### src/rtl/lsu_pkg.sv
// Shared definitions for the load/store unit controller.
// Opcodes, latency-counter width and FSM state encoding.
package lsu_pkg;

    localparam logic [3:0] OP_STORE = 4'b1111;
    localparam logic [3:0] OP_LOAD  = 4'b1110;

    // Read latency is at most 4, so the down-counter needs 2 bits.
    localparam int LAT_CW = 2;

    typedef enum logic [1:0] {
        IDLE,
        WRITE,
        READ,
        CAPTURE
    } lsu_state_t;

endpackage

### src/rtl/lsu_ctrl.sv
// Load/store unit controller: accepts one instruction at a time and
// sequences a single-cycle store or an RD_LAT-cycle load.
module lsu_ctrl
    import lsu_pkg::*;
#(
    parameter int RD_LAT = 1,
    parameter int AW     = 8
) (
    input  logic          clk,
    input  logic          rst_n,
    input  logic          req_valid,
    output logic          req_ready,
    input  logic [15:0]   inst,
    input  logic [7:0]    result,
    output logic [AW-1:0] mem_addr,
    output logic [7:0]    mem_wdata,
    output logic          mem_en,
    input  logic [7:0]    mem_rdata,
    output logic [7:0]    load_data,
    output logic          load_valid,
    output logic          done,
    output logic [7:0]    txn_count
);

    lsu_state_t        r_state;
    lsu_state_t        w_state_nxt;
    logic [LAT_CW-1:0] r_lat_cnt;
    logic              r_nop_done;
    logic [AW-1:0]     r_mem_addr;
    logic [7:0]        r_mem_wdata;
    logic [7:0]        r_load_data;
    logic [7:0]        r_txn_count;
    logic              w_accept;
    logic              w_is_store;
    logic              w_is_load;

    assign req_ready  = (r_state == IDLE);
    assign w_accept   = req_valid && req_ready;
    assign w_is_store = (inst[15:12] == OP_STORE);
    assign w_is_load  = (inst[15:12] == OP_LOAD);

    assign mem_addr  = r_mem_addr;
    assign mem_wdata = r_mem_wdata;
    assign txn_count = r_txn_count;

    always_comb begin
        w_state_nxt = r_state;
        mem_en      = 1'b0;
        load_valid  = 1'b0;
        done        = r_nop_done;
        load_data   = r_load_data;
        unique case (r_state)
            IDLE: begin
                if (w_accept) begin
                    unique case (1'b1)
                        w_is_store: w_state_nxt = WRITE;
                        w_is_load:  w_state_nxt = READ;
                        default:    w_state_nxt = IDLE;
                    endcase
                end
            end
            WRITE: begin
                mem_en      = 1'b1;
                done        = 1'b1;
                w_state_nxt = IDLE;
            end
            READ: begin
                if (r_lat_cnt == '0) begin
                    w_state_nxt = CAPTURE;
                end
            end
            CAPTURE: begin
                // Forward the returning byte so it is visible with load_valid.
                load_valid  = 1'b1;
                done        = 1'b1;
                load_data   = mem_rdata;
                w_state_nxt = IDLE;
            end
            default: w_state_nxt = IDLE;
        endcase
    end

    always_ff @(posedge clk or negedge rst_n) begin
        if (!rst_n) begin
            r_state     <= IDLE;
            r_lat_cnt   <= '0;
            r_nop_done  <= 1'b0;
            r_mem_addr  <= '0;
            r_mem_wdata <= '0;
            r_load_data <= '0;
            r_txn_count <= '0;
        end else begin
            r_state    <= w_state_nxt;
            r_nop_done <= w_accept && !w_is_store && !w_is_load;
            if (w_accept) begin
                r_mem_addr  <= inst[AW-1:0];
                r_mem_wdata <= result;
                r_lat_cnt   <= LAT_CW'(RD_LAT - 1);
            end else if (r_state == READ && r_lat_cnt != '0) begin
                r_lat_cnt <= r_lat_cnt - 1'b1;
            end
            if (r_state == CAPTURE) begin
                r_load_data <= mem_rdata;
            end
            if (r_state == WRITE || r_state == CAPTURE) begin
                r_txn_count <= r_txn_count + 8'd1;
            end
        end
    end

endmodule

### config.mk
export PLATFORM = asap7
export DESIGN_NAME = lsu_ctrl
export DESIGN_NICKNAME = d
export VERILOG_FILES = /design/src/rtl/lsu_pkg.sv /design/src/rtl/lsu_ctrl.sv
export SDC_FILE = /design/constraint.sdc
export NUM_CORES = 1
export LEC_CHECK = 0
export BUFFER_PORTS_ARGS = -buffer_cell BUFx2_ASAP7_75t_R
export CAP_MARGIN = 25
export CORE_MARGIN = 1
export CORE_UTILIZATION = 32
export CORNER = BC
export DETAILED_ROUTE_END_ITERATION = 6
export GPL_ROUTABILITY_DRIVEN = 0
export SYNTH_ARGS = -nofsm -noshare
export SYNTH_HDL_FRONTEND = slang
export SYNTH_SLANG_ARGS = --single-unit
### constraint.sdc
# times in ps, capacitances in fF
create_clock -name clk -period 255 [get_ports clk]
set_clock_uncertainty 15 [all_clocks]
set_input_delay 38.25 -clock clk [delete_from_list [all_inputs] [get_ports clk]]
set_output_delay 38.25 -clock clk [all_outputs]
set_load 10 [all_outputs]
==> results of run 1 <==
[cell type report]
class | instances | area (um2) | share of cell area [%]
sequential | 37 | 14.0 | 42.4
clock buffer | 8 | 0.583 | 1.76
inverter | 30 | 1.34 | 4.05
timing repair buffer | 77 | 5.66 | 17.1
tap | 62 | 1.81 | 5.46
multi-input combinational | 81 | 8.05 | 24.3
tie | 37 | 1.62 | 4.89
[timing repair]
action | in CTS | in global routing
setup buffers | 0 | 0
hold endpoints to repair | 8 | 0
resized for setup | 0 | 1
endpoints found under the setup margin | 0 | 3
hold buffers | 8 | 0
[synthesized netlist by cell type]
cell         number
XNOR2x2           2
AO21x1           19
XOR2x2            1
BUFx3             2
BUFx2             2
OAI22x1           1
DFFASRHQNx1      37
OA21x2            9
AND3x1            5
TIEHIx1           1
NAND2x1           6
OR2x2             2
AND4x1            1
OR3x1             2
NAND3x1           1
OR4x2             2
AND2x2           19
XNOR2x1           3
INVx1            29
NOR2x1            4
INVx2             1
OR3x4             2
OAI21x1           1
OR5x1             1
[registers in the layout (all words and copies together), names as in the netlist]
signal       flops
mem_addr         8
mem_wdata        8
r_load_data      8
txn_count        8
r_lat_cnt        2
r_state          2
r_nop_done       1
[logic make-up (layout without fill, tap and decap cells)]
group	count (synthesis)	in the layout	share of synthesized area, %
DFF	37	37	59.0
AOI/OAI and AO/OA	30	30	12.0
and+or+nand+nor	45	45	17.7
xor gates and xnor gates	6	6	4.23
buffers and inverters	34	115	6.93
other	1	37	0.184
[stage by stage]
| step | utilization [%] | worst slack [ps] |
|---|---|---|
| after floorplan | - | 40.2 |
| after global placement | 44.4 | 54.1 |
| after detailed placement | 44.4 | 51.9 |
| after CTS | 46.0 | 6.78 |
| after global routing | 46.0 | 2.47 |
| final | 46.0 | 11.3 |
[critical path: cells and delay by family (launching register included)]
kind,cells,cell delay [ps]
simple gates,2,43
buf+inv,2,43
compound gates,1,19
flops,1,46
[final timing paths]
check	start	to	cells past startpoint
setup / recovery	r_state[1]$_DFFE_PN0P_	load_data[3]	5
hold / removal	rst_n	txn_count[2]$_DFFE_PN0P_	1
setup reg to reg	r_state[0]$_DFFE_PN0P_	mem_addr[4]$_DFFE_PN0P_	4
hold reg to reg	r_lat_cnt[0]$_DFFE_PN0P_	r_lat_cnt[0]$_DFFE_PN0P_	1
max in group asynchronous	rst_n	mem_addr[0]$_DFFE_PN0P_	1
min in group clk	inst[7]	mem_addr[7]$_DFFE_PN0P_	3
[layer usage]
layer  share of wire [%]  global-route usage (%)  routed length (um)  vias to the layer above
M7                     0                       0                   0                        -
M6                     0                       0                   0                        0
M5                   8.4                    3.17                  38                        0
M4                   9.7                    2.36                  44                       39
M3                    43                    9.43                 195                       88
M2                    38                    10.9                 173                      905
M1                     -                       -                   -                      664
[placed cells by master, fill, tap and decap left out, drive strengths merged]
master     count
BUF           85
DFFASRHQN     37
TIEHI         37
INV           30
AND2          19
AO21          19
OA21           9
NAND2          6
AND3           5
XNOR2          5
NOR2           4
OR3            4
OR2            2
OR4            2
NAND3          1
OR5            1
OAI21          1
XOR2           1
AND4           1
OAI22          1
[power breakdown]
part           leakage [nW]  switching, mW  total [mW]  internal (mW)
Combinational          10.6          0.518       0.761          0.243
Sequential             4.17         0.0439       0.375          0.331
Clock                 0.348         0.0666       0.108         0.0414
Total                  15.1          0.628        1.24          0.615
==> flow_summary.json, run 1 <==
{
  "clk_path_buf_depth": 2,
  "drt_wl_total_um": 452,
  "grt_max_degree": 38,
  "ant_nets": 0,
  "vias_per_cell": 5.11,
  "dp_cells": 316,
  "vdd_ir_drop_max_mv": 5.94,
  "critPathKind": "reg -> out",
  "p_leak_nw": 15.1,
  "clk_root_buffer_cell": "BUFx2",
  "placedInstanceArea_um2": 31.9,
  "post-route-period-util_pct": 95.6,
  "slowest_stage": "DFFASRHQNx1",
  "instances_no_fill": 332,
  "io_buffer_count": 66,
  "end_kind": "output port",
  "rows": 31,
  "finalMaxSlewViolations": 0,
  "vias": 1696,
  "cts_max_level": 2,
  "finalNetCount": 304,
  "fillers": 404,
  "netlist_instances": 153,
  "diodes": 0,
  "rsz0062_at_grt": "no",
  "synth.distinct_cells": 24,
  "outcome": "completed",
  "drt_iter0_drc": 23,
  "cts_tree": "built",
  "clk_latency_ps": 37,
  "whs_ps": 0.0783,
  "firstDrtPassIters": 3,
  "maxCapViolCount": 0,
  "dp_hpwl_um": 345,
  "rrSetupSlack_ps": 67,
  "drive_gt1_share_pct": 45.6,
  "worstPathArrival_ps": 190,
  "p_per_area_nw_per_um2": 37600,
  "synth_top_area_cell": "DFFASRHQNx1",
  "setup_violations": 0,
  "mappedNetlistArea_um2": 23.8,
  "cp.required_ps": 202,
  "max_freq_mhz": 4100,
  "wl_per_cell_um": 1.36,
  "grt_use_total_pct": 5.22,
  "finalHoldViolations": 0,
  "start_kind": "flip-flop",
  "start_util_pct": 33.1,
  "netlist_top_cells_area": "DFFASRHQNx1 (59%), AND2x2 (7.0%), AO21x1 (7.0%)",
  "die_y_um": 10.6,
  "final_area_um2": 33.1,
  "crit_fanout": 11,
  "hold_class": "in -> async",
  "die-area_um2": 113,
  "dieWidth_um": 10.6,
  "io_pins": 71,
  "slew_headroom_pct": 61.6,
  "period_needed_ps": 244,
  "grt_pass1_vias": 1671,
  "tightest_slew_ps": 123,
  "overflow": 0,
  "cts.sinks": 37,
  "clk_pin_slew_worst_paths_ps": 23,
  "tns_ps": 0,
  "grt_pass1_wl_um": 747,
  "core_area_um2": 71.9,
  "syn_avg_cell_area_um2": 0.155,
  "area_growth_pct": 39.2,
  "drc_errors": 0,
  "numCtsBuffers": 5,
  "cpPeakStageDelay_ps": 46,
  "ys_warn_count": 1,
  "seq_area_frac_synth_pct": 59.0,
  "totalPowerFinal_mw": 1.24,
  "synth_top_area_share_pct": 59.0,
  "synth-seq-cells": 37,
  "path_cells": "OR2x2 > INVx3 > NOR2x1 > AO21x1 > BUFx2"
}
Power figures use the tool's default switching activity.
==> inputs of run 2 (changes only) <==
--- a/config.mk
+++ b/config.mk
@@ -7,6 +7,7 @@
 export LEC_CHECK = 0
 export BUFFER_PORTS_ARGS = -buffer_cell BUFx2_ASAP7_75t_R
 export CAP_MARGIN = 25
+export CORE_ASPECT_RATIO = 1.25
 export CORE_MARGIN = 1
 export CORE_UTILIZATION = 32
 export CORNER = BC
==> flow_summary.json, run 2 (synthesis results as in run 1) <==
{
  "layout_setup_ws_ps": 17.5,
  "rsz0062_at_grt": "no",
  "finalMaxSlewViolations": 0,
  "tightest_slew_ps": 125,
  "area_growth_pct": 40.5,
  "overflow": 0,
  "die-area_um2": 113,
  "drt_iter0_drc": 11,
  "placedInstanceArea_um2": 32.1,
  "outcome": "completed",
  "finalNetCount": 304,
  "dieWidth_um": 9.71,
  "cts.sinks": 37,
  "firstDrtPassIters": 2,
  "regToRegStartpoint": "r_state[0]$_DFFE_PN0P_",
  "clk_pin_slew_worst_paths_ps": 23,
  "wl_m2_um": 172,
  "drt_wl_total_um": 452,
  "grt_pass1_vias": 1769,
  "max_freq_mhz": 4210,
  "startpoint": "r_state[1]$_DFFE_PN0P_",
  "grt_max_degree": 38,
  "grt_pass1_wl_um": 748,
  "p_leak_nw": 15.3,
  "wl_per_cell_um": 1.33,
  "path_cells": "OR2x6 > INVx2 > NOR2x1 > AO21x1 > BUFx2",
  "cp.required_ps": 202,
  "critPathKind": "reg -> out",
  "finalHoldViolations": 0,
  "dp_hpwl_um": 343,
  "path_buf_inv": 2,
  "vias_per_cell": 5.03,
  "utilization_pct": 46.1,
  "io_pins": 71,
  "crit_fanout": 11,
  "clk_path_buf_depth": 2,
  "numCtsBuffers": 5,
  "io_buffer_count": 66,
  "clk_root_buffer_cell": "BUFx2",
  "crit_family": "flip-flops",
  "tns_ps": 0,
  "cts_max_level": 2,
  "ant_nets": 0,
  "rows": 35,
  "hold_class": "in -> async",
  "setup_violations": 0,
  "clk_latency_ps": 38,
  "dp_cells": 324,
  "final_cell_mix": "BUFx2 (82), DFFASRHQNx1 (37), TIEHIx1 (37)",
  "drc_errors": 0,
  "wl_m3_um": 203,
  "drive_gt1_share_pct": 45.6,
  "slew_headroom_pct": 60.9,
  "vdd_ir_drop_max_mv": 5.22,
  "end_kind": "output port",
  "place_worst_setup_slack_ps": 52.0,
  "period_needed_ps": 237,
  "diodes": 0,
  "cts_tree": "built",
  "cpPeakStageDelay_ps": 47,
  "slowest_stage": "DFFASRHQNx1",
  "layout_commonest_cell": "BUFx2",
  "core_area_um2": 72.5,
  "start_kind": "flip-flop",
  "instances_no_fill": 340,
  "maxCapViolCount": 0,
  "vias": 1709,
  "grt_use_total_pct": 5.14,
  "worstPathArrival_ps": 184,
  "fillers": 393,
  "post-route-period-util_pct": 93.1,
  "final_area_um2": 33.4,
  "die_y_um": 11.6,
  "p_per_area_nw_per_um2": 37300,
  "start_util_pct": 32.8,
  "route.m4.wl_um": 42
}
run 2: area by class of cell:
| class | instances | area, um2 | area share, % |
|---|---|---|---|
| tie cells | 37 | 1.62 | 4.85 |
| well taps | 70 | 2.04 | 6.11 |
| multi-input cells | 81 | 8.14 | 24.4 |
| clock buffers | 8 | 0.583 | 1.75 |
| flip-flops and latches | 37 | 14.0 | 42.0 |
| repair buffers | 77 | 5.66 | 16.9 |
| inverters | 30 | 1.33 | 3.97 |
run 2: final timing paths:
check	slack, ps	cells after the start	end
max	18	5	load_data[2]
min	0.8	1	txn_count[2]$_DFFE_PN0P_
max reg2reg	65	4	txn_count[7]$_DFFE_PN0P_
min reg2reg	27	1	r_lat_cnt[0]$_DFFE_PN0P_
max in group asynchronous	195	1	mem_addr[5]$_DFFE_PN0P_
min in group clk	6	3	mem_wdata[7]$_DFFE_PN0P_
run 2: per-stage QoR:
step                      hold WS (ps)  total power, mW
after floorplan                   6.35            0.988
after global placement            25.3             1.14
after detailed placement          26.0             1.14
after CTS                         4.69             1.25
after global routing              3.83             1.29
final                            0.777             1.25
run 2: routing by layer:
metal	GRT usage, %	vias to the layer above	share of wire, %
M3	9.98	110	45
M7	0	-	0
M1	-	664	-
M6	0	0	0
M5	2.60	0	7.3
M4	2.71	42	9.3
M2	10.1	893	38
run 2: timing repair:
item,in CTS,in global routing
gates resized for setup,0,1
hold buffers,8,0
endpoints found under the setup margin,0,2
setup buffers,0,0
hold endpoints to repair,8,0
run 2: report_power, final:
group / internal [mW] / switching, mW
sequential: 0.331 / 0.0436
combinational: 0.244 / 0.517
clock: 0.0414 / 0.0682
==> inputs of run 3 (changes only) <==
--- a/config.mk
+++ b/config.mk
@@ -9,10 +9,11 @@
 export CAP_MARGIN = 25
 export CORE_ASPECT_RATIO = 1.25
 export CORE_MARGIN = 1
-export CORE_UTILIZATION = 32
+export CORE_UTILIZATION = 54
 export CORNER = BC
 export DETAILED_ROUTE_END_ITERATION = 6
 export GPL_ROUTABILITY_DRIVEN = 0
+export PLACE_DENSITY = 0.86
 export SYNTH_ARGS = -nofsm -noshare
 export SYNTH_HDL_FRONTEND = slang
 export SYNTH_SLANG_ARGS = --single-unit
==> flow_summary.json, run 3 (synthesis results as in run 1) <==
{
  "outcome": "finished with violations",
  "violations": "hold timing",
  "grt_pass1_wl_um": 718,
  "p_per_area_nw_per_um2": 38900,
  "drt_iter0_drc": 41,
  "die_y_um": 9.42,
  "critPathKind": "reg -> out",
  "dieWidth_um": 7.93,
  "setup_violations": 0,
  "start_util_pct": 55.4,
  "cpPeakStageDelay_ps": 47,
  "cts_max_level": 2,
  "end_kind": "output port",
  "rrSetupSlack_ps": 64,
  "worstPathArrival_ps": 184,
  "firstDrtPassIters": 2,
  "switching_share_pct": 48.8,
  "clk_root_buffer_cell": "BUFx2",
  "drt_wl_total_um": 423,
  "period_needed_ps": 238,
  "drc_errors": 0,
  "io_buffer_count": 66,
  "grt_pass1_vias": 1689,
  "layout_commonest_cell": "BUFx2",
  "tns_ps": 0,
  "crit_family": "flip-flops",
  "slowest_stage": "DFFASRHQNx1",
  "clk_path_buf_depth": 2,
  "slew_headroom_pct": 61.7,
  "cts_tree": "built",
  "vias": 1688,
  "cts_setup_buffers": 0,
  "drive_gt1_share_pct": 45.6,
  "utilization_pct": 77.6,
  "hold_class": "in -> async",
  "p_switching_mw": 0.632,
  "maxCapViolCount": 0,
  "clk_latency_ps": 38,
  "p_int_mw": 0.663,
  "path_buf_inv": 2,
  "numCtsBuffers": 5,
  "finalMaxSlewViolations": 0,
  "wl_m2_um": 138,
  "max_freq_mhz": 4210,
  "reg2reg_depth": 4,
  "cts.sinks": 37,
  "crit_fanout": 11,
  "finalNetCount": 304,
  "clockPowerShare_pct": 12.1,
  "vias_per_cell": 5.21,
  "rsz0062_at_grt": "no",
  "combPwrFrac_pct": 58.9,
  "grt_use_total_pct": 7.69,
  "start_kind": "flip-flop",
  "area_growth_pct": 40.1,
  "post-route-period-util_pct": 93.2,
  "rows": 27,
  "wl_per_cell_um": 1.31,
  "cp.required_ps": 202,
  "p_seq_share_pct": 29.0,
  "wl_m3_um": 198,
  "final_cell_mix": "BUFx2 (79), DFFASRHQNx1 (37), TIEHIx1 (37)",
  "vdd_ir_drop_max_mv": 18.3,
  "tightest_slew_ps": 123,
  "dp_hpwl_um": 331,
  "grt_max_degree": 38,
  "route.m4.wl_um": 48,
  "overflow": 0,
  "path_cells": "OR2x6 > INVx2 > NOR2x1 > AO21x1 > BUFx2",
  "worstReg2RegEnd": "txn_count[7]$_DFFE_PN0P_",
  "regToRegStartpoint": "r_state[0]$_DFFE_PN0P_",
  "whs_ps": -1.17,
  "p_leak_nw": 15.7,
  "ant_nets": 0,
  "die-area_um2": 74.7,
  "core_area_um2": 42.9,
  "diodes": 0,
  "finalHoldViolations": 2,
  "io_pins": 71,
  "clk_pin_slew_worst_paths_ps": 25
}
[run 3: power by group through the flow]
stage          logic, mW  registers [mW]  clock network [mW]
3_3_place_gp       0.757           0.380                   0
5_1_grt            0.787           0.379               0.164
4_1_cts            0.765           0.374               0.159
6_report           0.762           0.375               0.157
3_5_place_dp       0.760           0.381                   0
2_1_floorplan      0.608           0.379                   0
[run 3: how the worst max path moves through the flow]
stage                           start            to  slack [ps]  cells past startpoint
6_report       r_state[1]$_DFFE_PN0P_  load_data[2]          17                      5
5_1_grt        r_state[1]$_DFFE_PN0P_  load_data[2]           9                      5
4_1_cts        r_state[0]$_DFFE_PN0P_  load_data[2]           7                      5
3_5_place_dp   r_state[0]$_DFFE_PN0P_  load_data[3]          52                      5
3_3_place_gp   r_state[0]$_DFFE_PN0P_  load_data[3]          55                      5
2_1_floorplan  r_state[0]$_DFFE_PN0P_  load_data[2]          40                      5
[run 3: through the flow]
stage | hold slack [ps] | setup WS (ps) | area, um2 | power [mW] | cells
after floorplan | 6.35 | 40.2 | 25.3 | 0.988 | 189
after global placement | 26.0 | 55.5 | 31.7 | 1.14 | 308
after detailed placement | 25.7 | 52.0 | 31.7 | 1.14 | 308
after CTS | 3.14 | 7.18 | 33.2 | 1.30 | 324
after global routing | 3.46 | 9.41 | 33.3 | 1.33 | 324
final | -1.17 | 17.3 | 33.3 | 1.29 | 324
[run 3: routing by layer]
metal	track usage [%]	part of all wire (%)	vias to the layer above
M1	-	-	663
M7	0	0	-
M3	14.4	47	116
M4	3.66	11	49
M2	15.6	33	860
M5	4.52	8.7	0
M6	0	0	0
[run 3: cell type report]
cell class	instances	area [um2]
multi-input cells	81	8.14
clock buffers	8	0.948
fillers	230	9.62
repair buffers	77	5.66
inverters	30	1.33
well taps	54	1.57
flip-flops and latches	37	14.0
tie cells	37	1.62
[run 3: what timing repair did]
item | 4_1_cts | 5_1_grt
gates resized for setup | 0 | 1
hold buffers | 8 | 0
endpoints found under the hold margin | 8 | 0
setup endpoints to repair | 0 | 3
